[src/rtl/plab4_net_router_domain_sched.sv]
// Time-slot scheduler for a router shared between security domains.
// Each domain owns the router for a fixed slot of p_slot_len cycles. The last
// p_dead_len cycles of every slot are a dead window in which no new flits may
// be injected, so the current domain's traffic can drain before the next
// domain takes over. Slot length never depends on traffic.
//
// Ports:
//   clk         - clock, rising edge
//   reset       - asynchronous active-low reset
//   en          - scheduler enable, honoured only at slot boundaries
//   drain_busy  - current domain still has flits in flight
//   clr_err     - clears leak_err (a simultaneous set wins)
//   cur_sd      - domain owning the router this cycle
//   issue_ok    - injection permitted for cur_sd (high only in ACTIVE)
//   slot_cnt    - cycle index within the current slot
//   epoch_start - pulse on the first cycle of domain 0's slot
//   leak_err    - sticky flag: a slot ended while drain_busy was high
module plab4_net_router_domain_sched #(
    parameter int unsigned p_num_domains = 2,
    parameter int unsigned p_slot_len    = 16,
    parameter int unsigned p_dead_len    = 3,
    localparam int unsigned c_sdw        = $clog2(p_num_domains),
    localparam int unsigned c_cntw       = $clog2(p_slot_len)
) (
    input  logic              clk,
    input  logic              reset,
    input  logic              en,
    input  logic              drain_busy,
    input  logic              clr_err,
    output logic [c_sdw-1:0]  cur_sd,
    output logic              issue_ok,
    output logic [c_cntw-1:0] slot_cnt,
    output logic              epoch_start,
    output logic              leak_err
);

    typedef enum logic [1:0] {
        ST_IDLE   = 2'd0,
        ST_ACTIVE = 2'd1,
        ST_DEAD   = 2'd2
    } state_t;

    // Last slot index, and last index before the dead window begins
    localparam logic [c_cntw-1:0] c_cnt_last   = c_cntw'(p_slot_len - 1);
    localparam logic [c_cntw-1:0] c_cnt_act_end = c_cntw'(p_slot_len - p_dead_len - 1);
    localparam logic [c_sdw-1:0]  c_sd_last    = c_sdw'(p_num_domains - 1);

    state_t            state_q, state_d;
    logic [c_cntw-1:0] cnt_q, cnt_d;
    logic [c_sdw-1:0]  sd_q, sd_d;
    logic              issue_ok_q, issue_ok_d;
    logic              epoch_q, epoch_d;
    logic              leak_q, leak_d;
    logic              boundary_c;

    // Slot boundary: final cycle of the dead window
    assign boundary_c = (state_q == ST_DEAD) && (cnt_q == c_cnt_last);

    // State and output registers
    always_ff @(posedge clk or negedge reset) begin
        if (!reset) begin
            state_q    <= ST_IDLE;
            cnt_q      <= '0;
            sd_q       <= '0;
            issue_ok_q <= 1'b0;
            epoch_q    <= 1'b0;
            leak_q     <= 1'b0;
        end else begin
            state_q    <= state_d;
            cnt_q      <= cnt_d;
            sd_q       <= sd_d;
            issue_ok_q <= issue_ok_d;
            epoch_q    <= epoch_d;
            leak_q     <= leak_d;
        end
    end

    // Next-state and next-output decode
    always_comb begin
        state_d = state_q;
        cnt_d   = cnt_q;
        sd_d    = sd_q;

        unique case (state_q)
            ST_IDLE: begin
                cnt_d = '0;
                sd_d  = '0;
                if (en) begin
                    state_d = ST_ACTIVE;
                end
            end
            ST_ACTIVE: begin
                cnt_d = cnt_q + c_cntw'(1);
                if (cnt_q == c_cnt_act_end) begin
                    state_d = ST_DEAD;
                end
            end
            ST_DEAD: begin
                if (cnt_q == c_cnt_last) begin
                    cnt_d = '0;
                    if (en) begin
                        state_d = ST_ACTIVE;
                        sd_d    = (sd_q == c_sd_last) ? '0 : sd_q + c_sdw'(1);
                    end else begin
                        state_d = ST_IDLE;
                        sd_d    = '0;
                    end
                end else begin
                    cnt_d = cnt_q + c_cntw'(1);
                end
            end
            default: begin
                state_d = ST_IDLE;
                cnt_d   = '0;
                sd_d    = '0;
            end
        endcase

        // Registered decodes of the next state keep outputs free of input paths
        issue_ok_d = (state_d == ST_ACTIVE);
        epoch_d    = (state_d == ST_ACTIVE) && (cnt_d == '0) && (sd_d == '0);

        // Set dominates clear
        leak_d = (boundary_c && drain_busy) || (leak_q && !clr_err);
    end

    assign cur_sd      = sd_q;
    assign issue_ok    = issue_ok_q;
    assign slot_cnt    = cnt_q;
    assign epoch_start = epoch_q;
    assign leak_err    = leak_q;

endmodule

[config.mk]
export PLATFORM = ihp-sg13g2
export DESIGN_NAME = plab4_net_router_domain_sched
export DESIGN_NICKNAME = d
export VERILOG_FILES = /design/src/rtl/plab4_net_router_domain_sched.sv
export SDC_FILE = /design/constraint.sdc
export NUM_CORES = 1
export LEC_CHECK = 0
export BUFFER_PORTS_ARGS = -buffer_cell sg13g2_buf_2
export CAP_MARGIN = 0
export CORE_AREA = 24 24 87 90
export DETAILED_ROUTE_END_ITERATION = 8
export DIE_AREA = 0 0 111 114
export GPL_ROUTABILITY_DRIVEN = 0
export PLACE_DENSITY = 0.45
export RECOVER_POWER = 100
export SYNTH_ARGS = -nofsm -noshare
export SYNTH_HDL_FRONTEND = slang
export SYNTH_SLANG_ARGS = --single-unit
[constraint.sdc]
create_clock -name clk -period 0.9 [get_ports clk]
set_input_delay 0.09 -clock clk [delete_from_list [all_inputs] [get_ports clk]]
set_output_delay 0.09 -clock clk [all_outputs]
set_load 0.05 [all_outputs]
[ihp-sg13g2_excerpts/config.mk]
# Some lines of ihp-sg13g2/config.mk
# The design's config.mk overrides what is set with ?=.
export DONT_USE_CELLS += \
sg13g2_lgcp_1 \
sg13g2_sighold \
sg13g2_slgcp_1 \
sg13g2_dfrbp_2
export IO_PLACER_V ?= Metal2
export IO_PLACER_H ?= Metal3
export CORE_MARGIN ?= 17.5
export PLACE_DENSITY ?= 0.65
export MIN_ROUTING_LAYER    ?= Metal2
export MAX_ROUTING_LAYER    ?= Metal5
[ihp-sg13g2_excerpts/tech.lef]
# Some lines of ihp-sg13g2/lef/sg13g2_tech.lef
LAYER Metal2
  TYPE ROUTING ;
  DIRECTION VERTICAL ;
  PITCH 0.48 ;
  WIDTH 0.20 ;
END Metal2
LAYER Metal3
  TYPE ROUTING ;
  DIRECTION HORIZONTAL ;
  PITCH 0.42 ;
  WIDTH 0.20 ;
END Metal3
LAYER Metal4
  TYPE ROUTING ;
  DIRECTION VERTICAL ;
  PITCH 0.48 ;
  WIDTH 0.20 ;
END Metal4
LAYER Metal5
  TYPE ROUTING ;
  DIRECTION HORIZONTAL ;
  PITCH 0.42 ;
  WIDTH 0.20 ;
END Metal5
# Some lines of ihp-sg13g2/lef/sg13g2_stdcell.lef
SITE CoreSite
  CLASS CORE ;
  SIZE 0.48 BY 3.78 ;
END CoreSite
[ihp-sg13g2_excerpts/setRC.tcl]
# Some lines of ihp-sg13g2/setRC.tcl
# Resistance in kohm and capacitance in pF, per um of wire. Final timing uses extracted values instead.
set_layer_rc -layer Metal2 -resistance 2.53519E-03 -capacitance 1.69121E-04
set_layer_rc -layer Metal3 -resistance 1.54329E-03 -capacitance 1.82832E-04
set_layer_rc -layer Metal4 -resistance 6.31424E-04 -capacitance 1.66454E-04
set_layer_rc -layer Metal5 -resistance 6.84051E-04 -capacitance 8.57431E-05
set_wire_rc -signal -resistance 2.07259E-03 -capacitance 1.73072E-04
set_wire_rc -clock -resistance 2.48603E-03 -capacitance 1.44812E-04
[ihp-sg13g2_excerpts/cells.lib]
/* Excerpt of the cell library that the flow read, with its values unchanged. It holds, for a
   selection of cell families, the type with the most total area after synthesis of run 1. It also
   covers part of the worst setup path after synthesis of run 1. Delay tables are given for some
   arcs of that path, cut to the rows and columns near its slews and loads. Other cells, attributes
   and tables are omitted. */
/* ihp-sg13g2/lib/sg13g2_stdcell_typ_1p20V_25C.lib */
library (sg13g2_stdcell_typ_1p20V_25C) {
  delay_model : table_lookup;
  capacitive_load_unit (1,pf);
  leakage_power_unit : "1pW";
  time_unit : "1ns";
  voltage_unit : "1V";
  nom_temperature : 25;
  nom_voltage : 1.2;
  operating_conditions (sg13g2_stdcell_typ_1p20V_25C) {
    process : 1;
    temperature : 25;
    voltage : 1.2;
  }
  lu_table_template (TIMING_DELAY_7x7ds1) {
    variable_1 : input_net_transition;
    variable_2 : total_output_net_capacitance;
  }
  cell (sg13g2_and2_1) {
    area : 9.072;
    pin (X) {
      direction : "output";
      function : "(A*B)";
      timing () {
        related_pin : "B";
        timing_sense : positive_unate;
        timing_type : combinational;
        cell_fall (TIMING_DELAY_7x7ds1) {
          index_1 ("0.174, 0.3294, 0.6408");
          index_2 ("0.001, 0.0234");
          values ( \
            "0.120862, 0.179861", \
            "0.154212, 0.216689", \
            "0.199945, 0.269128" \
          );
        }
      }
    }
    pin (A) {
      direction : "input";
      capacitance : 0.00254256;
    }
    pin (B) {
      direction : "input";
      capacitance : 0.00253612;
    }
  }
  cell (sg13g2_dfrbpq_1) {
    area : 48.9888;
    cell_leakage_power : 510.516;
    pin (Q) {
      direction : "output";
      function : "IQ";
      timing () {
        related_pin : "CLK";
        timing_sense : non_unate;
        timing_type : rising_edge;
        cell_rise (TIMING_DELAY_7x7ds1) {
          index_1 ("0.0186, 0.0966, 0.174");
          index_2 ("0.0648, 0.108");
          values ( \
            "0.336742, 0.456284", \
            "0.374646, 0.494267", \
            "0.400172, 0.519756" \
          );
        }
      }
    }
    pin (CLK) {
      direction : "input";
      capacitance : 0.00276968;
    }
    pin (D) {
      direction : "input";
      capacitance : 0.00141962;
    }
    pin (RESET_B) {
      direction : "input";
      capacitance : 0.00508666;
    }
    ff (IQ,IQN) {
      clear : "RESET_B'";
      clocked_on : "CLK";
      next_state : "D";
    }
  }
  cell (sg13g2_nand4_1) {
    area : 10.8864;
    pin (Y) {
      direction : "output";
      function : "!(A*B*C*D)";
      timing () {
        related_pin : "D";
        timing_sense : negative_unate;
        timing_type : combinational;
        cell_fall (TIMING_DELAY_7x7ds1) {
          index_1 ("0.174, 0.3294, 0.6408");
          index_2 ("0.001, 0.0234, 0.039");
          values ( \
            "0.1265, 0.313436, 0.436884", \
            "0.15249, 0.354015, 0.480567", \
            "0.187634, 0.422377, 0.557601" \
          );
        }
      }
    }
    pin (A) {
      direction : "input";
      capacitance : 0.00287103;
    }
    pin (B) {
      direction : "input";
      capacitance : 0.00301034;
    }
    pin (C) {
      direction : "input";
      capacitance : 0.00302907;
    }
    pin (D) {
      direction : "input";
      capacitance : 0.00299934;
    }
  }
  cell (sg13g2_nor2_1) {
    area : 7.2576;
    cell_leakage_power : 82.9235;
    pin (Y) {
      direction : "output";
      function : "!(A+B)";
    }
    pin (A) {
      direction : "input";
      capacitance : 0.00304068;
    }
    pin (B) {
      direction : "input";
      capacitance : 0.00291906;
    }
  }
  cell (sg13g2_o21ai_1) {
    area : 9.072;
    cell_leakage_power : 126.64;
    pin (Y) {
      direction : "output";
      function : "!((A1+A2)*B1)";
      timing () {
        related_pin : "A1";
        timing_sense : negative_unate;
        timing_type : combinational;
        cell_rise (TIMING_DELAY_7x7ds1) {
          index_1 ("0.0186, 0.0966");
          index_2 ("0.001, 0.0234");
          values ( \
            "0.0668415, 0.223627", \
            "0.0953483, 0.256032" \
          );
        }
      }
    }
    pin (A1) {
      direction : "input";
      capacitance : 0.00337155;
    }
    pin (A2) {
      direction : "input";
      capacitance : 0.0033406;
    }
    pin (B1) {
      direction : "input";
      capacitance : 0.00320963;
    }
  }
  cell (sg13g2_xnor2_1) {
    area : 14.5152;
    cell_leakage_power : 194.767;
    pin (Y) {
      direction : "output";
      function : "!(A^B)";
    }
    pin (A) {
      direction : "input";
      capacitance : 0.00562179;
    }
    pin (B) {
      direction : "input";
      capacitance : 0.00508831;
    }
  }
}
== Yosys cells after proc, flatten, opt, wreduce, memory -nomap -nowiden ==
Index checks and enable logic that the tools add are counted.

* Mux-type cells: 11
* Reductions and logical operators: 9
* Bitwise operators: 1
* Eq/ne operators: 5
* $add $sub $neg: 2

{| class="wikitable"
|+ Operators by type and width
! cell !! number
|-
| equality test 4 bit, second input constant || 2
|-
| case mux 4 bit (2 select lines) || 1
|-
| two-way mux 2 bit || 3
|-
| case mux 2 bit (3 select lines) || 1
|-
| logical AND 1 bit || 5
|-
| adder 4 x 1 -> 4 bit, second input constant || 1
|-
| equality test 2 x 1 -> 1 bit, second input constant || 2
|-
| zero test 4 bit || 1
|-
| two-way mux 1 bit || 4
|-
| two-way mux 4 bit || 1
|-
| equality test 2 bit, second input constant || 1
|-
| zero test 2 bit || 1
|-
| case mux 1 bit (2 select lines) || 1
|-
| adder 1 bit, second input constant || 1
|-
| zero test 1 bit || 1
|-
| logical OR 1 bit || 1
|-
| NOT 1 bit || 1
|}

* Output and inout bits: 8
* Bits in registers: 10

== Logic depth before layout (Yosys ltp) ==
Gate-level depths: netlist of run 1.

* Word-level depth: 7
* Gate-level depth with buffers: 4
* Mapped depth without buffers: 4

== Worst setup path before layout of run 1 ==
OpenSTA, ideal clock, no wires.

* Path type: register to register
* From: register cnt_q[0] (netlist: slot_cnt[0])
* To: register sd_q (netlist: cur_sd)
* Data required time: 0.766 ns
* Stages on the path, launching flop included: 5
* Clock period less this slack: 1.089 ns
* Library setup time: 0.134 ns
* Slack: -0.189 ns
* Path buffers: 0
* Arrival time: 0.955 ns
* Path through: dfrbpq_1 > nand4_1 > and2_1 > o21ai_1 > o21ai_1

* Longest elaborated chain between the ends: 3

{| class="wikitable"
|+ RTL lines
! what !! line !! RTL
|-
| start, declared || 49 || <nowiki>logic [c_cntw-1:0] cnt_q, cnt_d;</nowiki>
|-
| start signal, assigned || 70 || <nowiki>cnt_q <= cnt_d;</nowiki>
|-
| equality test 4 bit || 99 || <nowiki>if (cnt_q == c_cnt_last) begin</nowiki>
|-
| two-way mux 1 bit || 99 ||
|-
| case mux 1 bit (2 select lines) || 84 || <nowiki>unique case (state_q)</nowiki>
|-
| via sd_d || 50 || <nowiki>logic [c_sdw-1:0] sd_q, sd_d;</nowiki>
|-
| end signal, assigned || 64 || <nowiki>sd_q <= '0;</nowiki>
|-
| end signal, assigned || 71 || <nowiki>sd_q <= sd_d;</nowiki>
|-
| end, declared || 50 ||
|}

The timed path passes the listed nets, and every way through them passes these cells.

== Worst setup path in the final report of run 1 ==
* From: register cnt_q[2] (netlist: slot_cnt[2])
* To: register issue_ok_q (netlist: issue_ok)

* Longest elaborated chain between the ends: 4
* Elaborated cells on any way between the ends: 6
* Those cells by class: eq/ne: 3; mux: 3

{| class="wikitable"
|+ RTL lines
! what !! line !! RTL
|-
| equality test 4 bit (on tied branches) || 99, 94 ||
|-
| two-way mux 2 bit (on tied branches) || 99, 94 ||
|-
| case mux 2 bit (3 select lines) (*) || 84 ||
|-
| equality test 2 x 1 -> 1 bit (*) || 120 || <nowiki>issue_ok_d = (state_d == ST_ACTIVE);</nowiki>
|-
| via issue_ok_d || 51 || <nowiki>logic issue_ok_q, issue_ok_d;</nowiki>
|-
| end signal, assigned || 72 || <nowiki>issue_ok_q <= issue_ok_d;</nowiki>
|-
| end, declared || 51 ||
|}

The timed path passes the listed nets; every way through them passes the cells marked *.

== Cells and area after synthesis of run 1, for the excerpt's cell types ==
{| class="wikitable"
|+ Instances and area
! library cell !! number !! total area (um^2)
|-
| dfrbpq_1 || 9 || 440.9
|-
| o21ai_1 || 5 || 45.4
|-
| nor2_1 || 6 || 43.5
|-
| xnor2_1 || 2 || 29.0
|-
| and2_1 || 2 || 18.1
|-
| nand4_1 || 1 || 10.9
|-
| types not in the excerpt (10) || 20 || 183.3
|-
| all cells || 45 || 771.1
|}

== Slew, load and delay along the worst setup path after synthesis of run 1 ==
OpenSTA, ideal clock, no wires.

* Path type: register to register
* Launch clock arrival: 0.0000 ns

{| class="wikitable"
|+ Arc by arc
! library cell !! arc !! edges !! slew at the input (ns) !! fanout !! load (pF) !! arc delay (ns) !! output arrival (ns)
|-
| dfrbpq_1 || CLK -> Q || rise -> rise || 0.0000 || 7 || 0.0704 || 0.3433 || 0.3433
|-
| nand4_1 || D -> Y || rise -> fall || 0.2916 || 7 || 0.0201 || 0.3150 || 0.6583
|-
| and2_1 || B -> X || fall -> fall || 0.2775 || 1 || 0.0033 || 0.1493 || 0.8076
|-
| o21ai_1 || A1 -> Y || fall -> rise || 0.0302 || 1 || 0.0035 || 0.0888 || 0.8965
|-
| o21ai_1 || A2 -> Y || rise -> fall || 0.0780 || 1 || 0.0014 || 0.0590 || 0.9555
|}

* Arrival time: 0.9555 ns
* Data required time: 0.7663 ns
* Slack: -0.1891 ns

==> metrics.md, run 1 <==
| Metric | Value |
|---|---|
| Port buffer count | `12` |
| Grt total ovfl | `0` |
| Syn nets | `50` |
| Max clock buf depth | `2` |
| IO Pins | `13` |
| Syn Area/Cell | `17.1 µm²` |
| Unique cell type count in the Yosys netlist | `16` |
| Vias per std cell | `5.26` |
| Ys Warns | `1` |
| Fraction of layout cells with a size suffix above 1 | `0.203` |
| Fin cells | `69` |
| Syn Inst Count | `45` |
| Period utilization | `0.948` |
| Ranking of synthesized cells by area | `dfrbpq_1 57%, o21ai_1 5.9%, nor2_1 5.6%, xnor2_1 3.8%, xor2_1 3.8%` |
| Wire per inst | `around 23 µm` |
| CTS Buf Count | `3` |
| Pleak | `approximately 180 nW` |
| CTS sink cnt | `9` |
| First-pass GRT wire length | `2520 µm` |
| Critical Path End Type | `flop` |
| Antenna Nets Post-Route | `0` |
| Ys flop type | `dfrbpq_1` |
| Total wire length | `~1600 µm` |
| Area leader, netlist | `dfrbpq_1` |
| Critical Path Fanout Max | `3` |
| Hold Fails Final Rpt | `0` |
| RR Startpoint | `slot_cnt[2]` |
| Drt initial violations | `26` |
| Tightest Pin Transition | `roughly 220 ps` |
| Yosys top cell area share | `0.572` |
| Post-route minimum period | `roughly 850 ps` |
| RSZ-0062 raised after global routing | `true` |
| Fmax | `roughly 1.2 GHz` |
| Area Overhead vs Synth | `25.6%` |
| Max-slew violations | `0` |
| Vias in the first global route | `374` |
| Die Span X | `around 110 µm` |
| Via Count | `between 300 and 400` |
| DIE HEIGHT | `around 110 µm` |
| Nets | `75` |
| Starting density of the core | `0.203` |
| Hold WC Path Type | `in -> async` |
| Seq cells post-synth | `9` |
| Reg2reg setup slack | `around 47 ps` |
| CORE AREA | `3800 µm²` |
| Worst relative slew slack | `0.910` |
| DRC | `0` |
| Synth Cell Area | `771 µm²` |
| Largest net degree at the start of global routing | `9` |
| Worst path arrival time | `between 900 and 1000 ps` |
| Overall Global Routing Usage | `0.0200` |
| Initial antenna violation count | `0` |
| Tap cell count | `0` |
| CTS tree | `built` |
| Worst r2r path cells | `5` |
| Die area | `between 10000 and 15000 µm²` |
| Fill cells | `280` |
| Clock skew | `roughly 14 ps` |
| Std cell rows | `16` |
| WS Path Type | `reg -> reg` |
| Overall power | `~1.4 mW` |
| Final setup viols | `0` |
| First-pass DRT Iterations | `4` |
| Clock Latency Late Sink | `between 150 and 200 ps` |
| Most numerous cell in the Yosys netlist | `dfrbpq_1` |
| Max-fanout violation count | `0` |
| Seq/Total Area, Yosys | `0.572` |
| Top post-synthesis cells by count | `9 x dfrbpq_1, 6 x nor2_1, 5 x o21ai_1` |
| Clk slew on worst S/H paths | `70 ps` |
| Worst r2r dst | `issue_ok` |
| Status | `finished, final reports clean` |
| CTS Root Cell | `buf_2` |
| WP data required | `roughly 950 ps` |
| Post-CTS Hold Fix Bufs | `0` |
| HPWL after DPL | `approximately 1300 µm` |
| Peak supply drop | `roughly 7900 µV` |
| PwrDens | `1450 nW/µm²` |
| Max Cap Viol | `0` |
| Placed Instances | `63` |
| Worst Setup Start Kind | `flop` |
| H-tree depth | `1` |
| N_diodes | `0` |
-- state kept, by name, summed over array words and instances (netlist names) --
register     count
cur_sd           1
epoch_start      1
issue_ok         1
leak_err         1
slot_cnt         4
state_q          1
-- worst max-delay path, stage by stage (launching register included) --
cell	delay, ps
dfrbpq_2	200
nand4_1	170
buf_2	130
buf_1	80
a21oi_1	80
a21o_1	80
-- per-stage QoR --
stage | util | area [µm²] | setup TNS (ps) | setup WS (ps) | hold slack (ps)
4_1_cts | 0.254 | 965 | 0 | 15.6 | 85.4
3_5_place_dp | 0.245 | 933 | 0 | 48.2 | 258
3_3_place_gp | 0.245 | 933 | 0 | 71.4 | 257
6_report | 0.255 | 969 | 0 | 46.9 | 95.0
5_1_grt | 0.255 | 969 | -106 | -38.4 | 83.5
2_1_floorplan | - | 778 | -62.1 | -55.5 | 187
-- per-layer routing --
layer	routed length (µm)	share of wire	track usage
Metal2	891	0.56	0.0521
Metal3	689	0.43	0.0310
Metal4	17	0.011	0
Metal5	0	0	0
-- final cells by class --
type                       instances  area (µm²)  area share
clock buffer                       3        27.2      0.0281
clock inverter                     1        5.44     0.00562
inverter                           3        16.3      0.0169
multi-input combinational         33         314       0.324
sequential                         9         448       0.463
timing repair buffer              20         158       0.163
-- cell usage in the layout, fill, tap and decap left out --
master	synthesis	layout
buf_1	0	13
buf_2	0	10
nor2_1	6	6
o21ai_1	5	5
dfrbpq_1	9	5
inv_1	3	4
dfrbpq_2	0	4
nand2_1	3	3
nand3_1	3	3
a21oi_1	3	3
xnor2_1	2	2
xor2_1	2	2
and2_1	2	2
nand2b_1	2	2
nand4_1	1	1
nor2b_1	1	1
a21o_1	1	1
nor3_1	1	1
nand3b_1	1	1
-- power breakdown --
part / switching, mW / internal, mW
logic: 0.343 / 0.160
clock network: 0.0901 / 0.0697
registers: 0.0443 / 0.703
total: 0.477 / 0.932
-- kinds of logic after synthesis --
logic type,Yosys count,synth area share
AND/OR/NAND/NOR,20,0.221
AO/OA/AOI/OAI,9,0.111
flip-flops,9,0.572
XOR/XNOR,4,0.0753
buffers and inverters,3,0.0212
-- worst max-delay path by stage --
stage,startpoint,to,depth (start not counted)
floorplan,slot_cnt[1],cur_sd,4
global placement,slot_cnt[3],cur_sd,4
detailed placement,slot_cnt[3],cur_sd,4
CTS,slot_cnt[3],cur_sd,4
global route,slot_cnt[2],epoch_start,5
finish,slot_cnt[2],issue_ok,5
-- what timing repair did --
item	CTS	global route
setup buffers	0	2
resized for setup	0	1
setup endpoints to repair	0	5
(Power assumes the default switching activity.)
==> inputs of run 2 (changes only) <==
--- a/config.mk
+++ b/config.mk
@@ -8,6 +8,7 @@
 export BUFFER_PORTS_ARGS = -buffer_cell sg13g2_buf_2
 export CAP_MARGIN = 0
 export CORE_AREA = 24 24 87 90
+export CTS_BUF_LIST = sg13g2_buf_4
 export DETAILED_ROUTE_END_ITERATION = 8
 export DIE_AREA = 0 0 111 114
 export GPL_ROUTABILITY_DRIVEN = 0
==> run 2 against run 1 <==
Net effect: flip-flop and latch count unchanged; wire length down 0.44%; fmax increased by 5.3%; clock power increased by 36%; combinational power fell by 1%; die area unchanged; utilization grew 0.33 points; worst setup slack improved by 43 ps.
==> metrics.md, run 2 (synthesized netlist as in run 1, its figures left out) <==
| Metric | Value |
|---|---|
| Status | `finished, final reports clean` |
| Hold WC Path Type | `in -> async` |
| Std cell rows | `16` |
| Design Area, Final | `982 µm²` |
| PwrDens | `between 1000 and 1500 nW/µm²` |
| RSZ-0062 raised after global routing | `false` |
| WS Path Type | `reg -> reg` |
| Critical Path End Type | `flop` |
| Antenna Nets Post-Route | `0` |
| Pleak | `177 nW` |
| First-pass GRT wire length | `2550 µm` |
| CORE AREA | `3800 µm²` |
| Area Overhead vs Synth | `27.3%` |
| H-tree depth | `1` |
| Die area | `around 13000 µm²` |
| Port buffer count | `12` |
| Fmax | `1.23 GHz` |
| Register area | `between 400 and 500 µm²` |
| Post-placement cell area | `933 µm²` |
| Overall Global Routing Usage | `0.0203` |
| Via Count | `approximately 360` |
| IO Pins | `13` |
| Vias per std cell | `about 5.3` |
| Fraction of layout cells with a size suffix above 1 | `0.191` |
| Worst Setup Start Kind | `flop` |
| Multi-input gate area | `314 µm²` |
| Grt total ovfl | `0` |
| Starting density of the core | `0.203` |
| Max reg flops | `4` |
| HPWL after DPL | `roughly 1300 µm` |
| Worst relative slew slack | `0.911` |
| Worst r2r dst | `epoch_start` |
| Clock skew | `slightly below 7 ps` |
| Post-route minimum period | `between 800 and 900 ps` |
| RR Startpoint | `slot_cnt[1]` |
| Worst path arrival time | `840 ps` |
| Die Span X | `around 110 µm` |
| Peak supply drop | `between 8000 and 9000 µV` |
| Max-slew violations | `0` |
| Tightest Pin Transition | `~220 ps` |
| Period utilization | `0.900` |
| Clock Latency Late Sink | `between 150 and 200 ps` |
| DIE HEIGHT | `~110 µm` |
| Post-CTS Hold Fix Bufs | `0` |
| Drt initial violations | `26` |
| Max Cap Viol | `0` |
| Total wire length | `roughly 1600 µm` |
| Tap cell count | `0` |
| Clk slew on worst S/H paths | `around 40 ps` |
| Setup_tns | `0 ps` |
| First-pass DRT Iterations | `3` |
| CTS Buf Count | `3` |
| Wire per inst | `23.4 µm` |
| DRC | `0` |
| Critical Path Fanout Max | `5` |
| Largest net degree at the start of global routing | `9` |
| Max clock buf depth | `2` |
| Initial antenna violation count | `0` |
| CTS Root Cell | `buf_4` |
| N_diodes | `0` |
| WP data required | `930 ps` |
| Nets | `74` |
| Commonest cells after routing, fill and taps aside | `13 x buf_1, 6 x nor2_1, 5 x o21ai_1, 5 x dfrbpq_1, 5 x buf_2` |
| Commonest non-fill, non-tap cell in the layout | `buf_1` |
| Fill cells | `280` |
| CTS tree | `built` |
| Vias in the first global route | `approximately 380` |
| Hold Fails Final Rpt | `0` |
| Reg2reg setup slack | `90 ps` |
| Max-fanout violation count | `0` |
| Final setup viols | `0` |
| Worst r2r path cells | `5` |
| CTS sink cnt | `9` |
run 2: how the worst max path moves through the flow:
stage	start	to	depth (start not counted)
2_1_floorplan	slot_cnt[1]	cur_sd	4
3_3_place_gp	slot_cnt[3]	cur_sd	4
3_5_place_dp	slot_cnt[3]	cur_sd	4
4_1_cts	slot_cnt[3]	cur_sd	4
5_1_grt	slot_cnt[1]	epoch_start	5
6_report	slot_cnt[1]	epoch_start	5
run 2: worst max-delay path: stages (launching register included):
cell,delay [ps]
dfrbpq_2,190
buf_1,120
nor2_1,80
a21oi_1,120
nand3_1,100
o21ai_1,60
run 2: power by group:
part / internal (mW) / total, mW / switching [mW]
Combinational: 0.158 / 0.495 / 0.337
Sequential: 0.707 / 0.759 / 0.0525
Clock: 0.125 / 0.217 / 0.0917
run 2: area by class of cell:
type / instances / area share
clock buffers: 3 / 0.0444
multi-input cells: 33 / 0.320
inverters: 3 / 0.0166
repair buffers: 19 / 0.157
clock inverters: 1 / 0.00555
flip-flops and latches: 9 / 0.457
run 2: repair_timing:
| action | CTS | global route |
|---|---|---|
| setup buffers | 0 | 1 |
| gates resized for setup | 0 | 1 |
| setup endpoints to repair | 0 | 4 |
run 2: through the flow:
step / total power [mW] / setup WS [ps] / hold WS (ps) / std cells / utilization
after detailed placement: 1.27 / 48.2 / 258 / 63 / 0.245
after global placement: 1.27 / 71.4 / 257 / 63 / 0.245
after floorplan: 1.14 / -55.5 / 187 / 45 / -
after global routing: 1.54 / 16.2 / 89.8 / 68 / 0.258
after CTS: 1.49 / 27.6 / 82.2 / 67 / 0.258
final: 1.47 / 90.2 / 94.8 / 68 / 0.258
run 2: per-layer routing:
layer,share of wire,track usage,wire [µm],vias up
Metal5,0,0,0,-
Metal4,0.0031,0,5,0
Metal3,0.44,0.0313,701,2
Metal2,0.56,0.0528,884,156
Metal1,-,-,-,205
==> inputs of run 3 (changes only) <==
--- a/config.mk
+++ b/config.mk
@@ -12,6 +12,7 @@
 export DETAILED_ROUTE_END_ITERATION = 8
 export DIE_AREA = 0 0 111 114
 export GPL_ROUTABILITY_DRIVEN = 0
+export MAX_ROUTING_LAYER = Metal4
 export PLACE_DENSITY = 0.45
 export RECOVER_POWER = 100
 export SYNTH_ARGS = -nofsm -noshare
==> run 3 against run 2 <==
Net effect: non-clock buffer count unchanged; clock-buffer cell count unchanged; wire length decreased by 0.19%; die area unchanged; combinational power about the same; sequential power about the same; flip-flop and latch count unchanged; global-route usage increased by 0.81 points; cell area unchanged; register-to-register slack about the same; critical path depth decreased by 3; critical path type is now reg -> out.
==> metrics.md, run 3 (synthesized netlist as in run 1, its figures left out) <==
| Metric | Value |
|---|---|
| Status | `finished, final reports clean` |
| Combinational share of power | `0.336` |
| Hold Fails Final Rpt | `0` |
| Post-place setup slack | `slightly below 50 ps` |
| Clock power share | `0.148` |
| CTS Buf Count | `3` |
| Switching power as a share of total power | `0.328` |
| PwrDens | `between 1000 and 1500 nW/µm²` |
| Grt total ovfl | `0` |
| Max clock buf depth | `2` |
| Largest net degree at the start of global routing | `9` |
| Via Count | `between 300 and 400` |
| Nets | `74` |
| Overall Global Routing Usage | `0.0284` |
| Die area | `about 13000 µm²` |
| Post-CTS Hold Fix Bufs | `0` |
| Post-route minimum period | `between 800 and 900 ps` |
| Worst Setup Start Kind | `flop` |
| Antenna Nets Post-Route | `0` |
| Final worst slack | `~90 ps` |
| Drt initial violations | `23` |
| Max-fanout violation count | `0` |
| Commonest non-fill, non-tap cell in the layout | `buf_1` |
| First-pass DRT Iterations | `3` |
| Critical Path Fanout Max | `5` |
| First-pass GRT wire length | `around 2600 µm` |
| CORE AREA | `between 3000 and 4000 µm²` |
| Wire per inst | `roughly 23 µm` |
| Period utilization | `0.900` |
| H-tree depth | `1` |
| Setup_tns | `0 ps` |
| Clock skew | `6.88 ps` |
| Fraction of layout cells with a size suffix above 1 | `0.191` |
| WS Path Type | `reg -> out` |
| Reg power frac | `0.516` |
| WP data required | `a little over 800 ps` |
| Worst path arrival time | `around 700 ps` |
| Metal2 wire length | `883 µm` |
| Switching power | `a little under 500 µW` |
| Initial antenna violation count | `0` |
| Worst relative slew slack | `0.911` |
| Pint | `roughly 1000 µW` |
| Final setup viols | `0` |
| Fmax | `around 1.2 GHz` |
| IO Pins | `13` |
| DR WL Metal4 | `~5 µm` |
| Fill cells | `between 200 and 300` |
| Tap cell count | `0` |
| Port buffer count | `12` |
| Vias in the first global route | `about 380` |
| Clock Latency Late Sink | `170 ps` |
| Clk slew on worst S/H paths | `about 40 ps` |
| Area Overhead vs Synth | `27.3%` |
| RSZ-0062 raised after global routing | `false` |
| Commonest cells after routing, fill and taps aside | `13 x buf_1, 6 x nor2_1, 5 x o21ai_1, 5 x dfrbpq_1, 5 x buf_2` |
| N_diodes | `0` |
| Pleak | `approximately 180 nW` |
| Max Cap Viol | `0` |
| CTS Root Cell | `buf_4` |
| Max reg flops | `4` |
| CTS tree | `built` |
| Starting density of the core | `0.203` |
| CTS sink cnt | `9` |
| HPWL after DPL | `1300 µm` |
| DRC | `0` |
| Std cell rows | `16` |
| Routed Metal3 length | `between 600 and 700 µm` |
| Die Span X | `~110 µm` |
| Total wire length | `roughly 1600 µm` |
| DIE HEIGHT | `114 µm` |
| Critical Path End Type | `primary output` |
| Vias per std cell | `around 5.3` |
| Hold WC Path Type | `in -> async` |
| Tightest Pin Transition | `roughly 220 ps` |
| Peak supply drop | `about 8300 µV` |
| Max-slew violations | `0` |
-- run 3: cell type report --
type | count | area (µm²) | area share
clock buffer | 3 | 43.5 | 0.0444
inverter | 3 | 16.3 | 0.0166
multi-input combinational | 33 | 314 | 0.320
timing repair buffer | 19 | 154 | 0.157
clock inverter | 1 | 5.44 | 0.00555
sequential | 9 | 448 | 0.457
-- run 3: worst paths after layout --
check,slack (ps),from,to,cells after the start
max,90,slot_cnt[1],slot_cnt[1],2
min,90,reset,slot_cnt[3],1
max reg2reg,90,slot_cnt[1],epoch_start,5
min reg2reg,290,leak_err,leak_err,2
max in group asynchronous,520,reset,epoch_start,2
min in group clk,120,drain_busy,leak_err,3
-- run 3: layer usage --
metal / track usage / vias up / share of wire
Metal3: 0.0313 / 2 / 0.44
Metal4: 0 / 0 / 0.0031
Metal1: - / 205 / -
Metal5: - / - / 0
Metal2: 0.0528 / 153 / 0.56
-- run 3: power by group through the flow --
stage / Combinational (mW) / Clock, mW / Sequential [mW]
floorplan: 0.149 / 0 / 0.988
detailed placement: 0.510 / 0 / 0.763
CTS: 0.512 / 0.220 / 0.757
global placement: 0.509 / 0 / 0.762
finish: 0.495 / 0.218 / 0.759
global route: 0.536 / 0.241 / 0.768
-- run 3: metrics by stage --
step	hold WS, ps	instances	utilization	power [mW]	area, µm²
after global placement	257	63	0.245	1.27	933
after CTS	82.2	67	0.258	1.49	982
after detailed placement	258	63	0.245	1.27	933
after global routing	89.7	68	0.258	1.54	982
final	94.2	68	0.258	1.47	982
after floorplan	187	45	-	1.14	778
-- run 3: timing repair --
item                                    CTS  global route
resized for setup                         0             1
endpoints found under the setup margin    0             4
setup buffers                             0             1
hold endpoints to repair                  0             0
-- run 3: worst max-delay path, stage by stage (launching register included) --
cell      delay, ps
dfrbpq_2        190
buf_1           120
buf_1           240
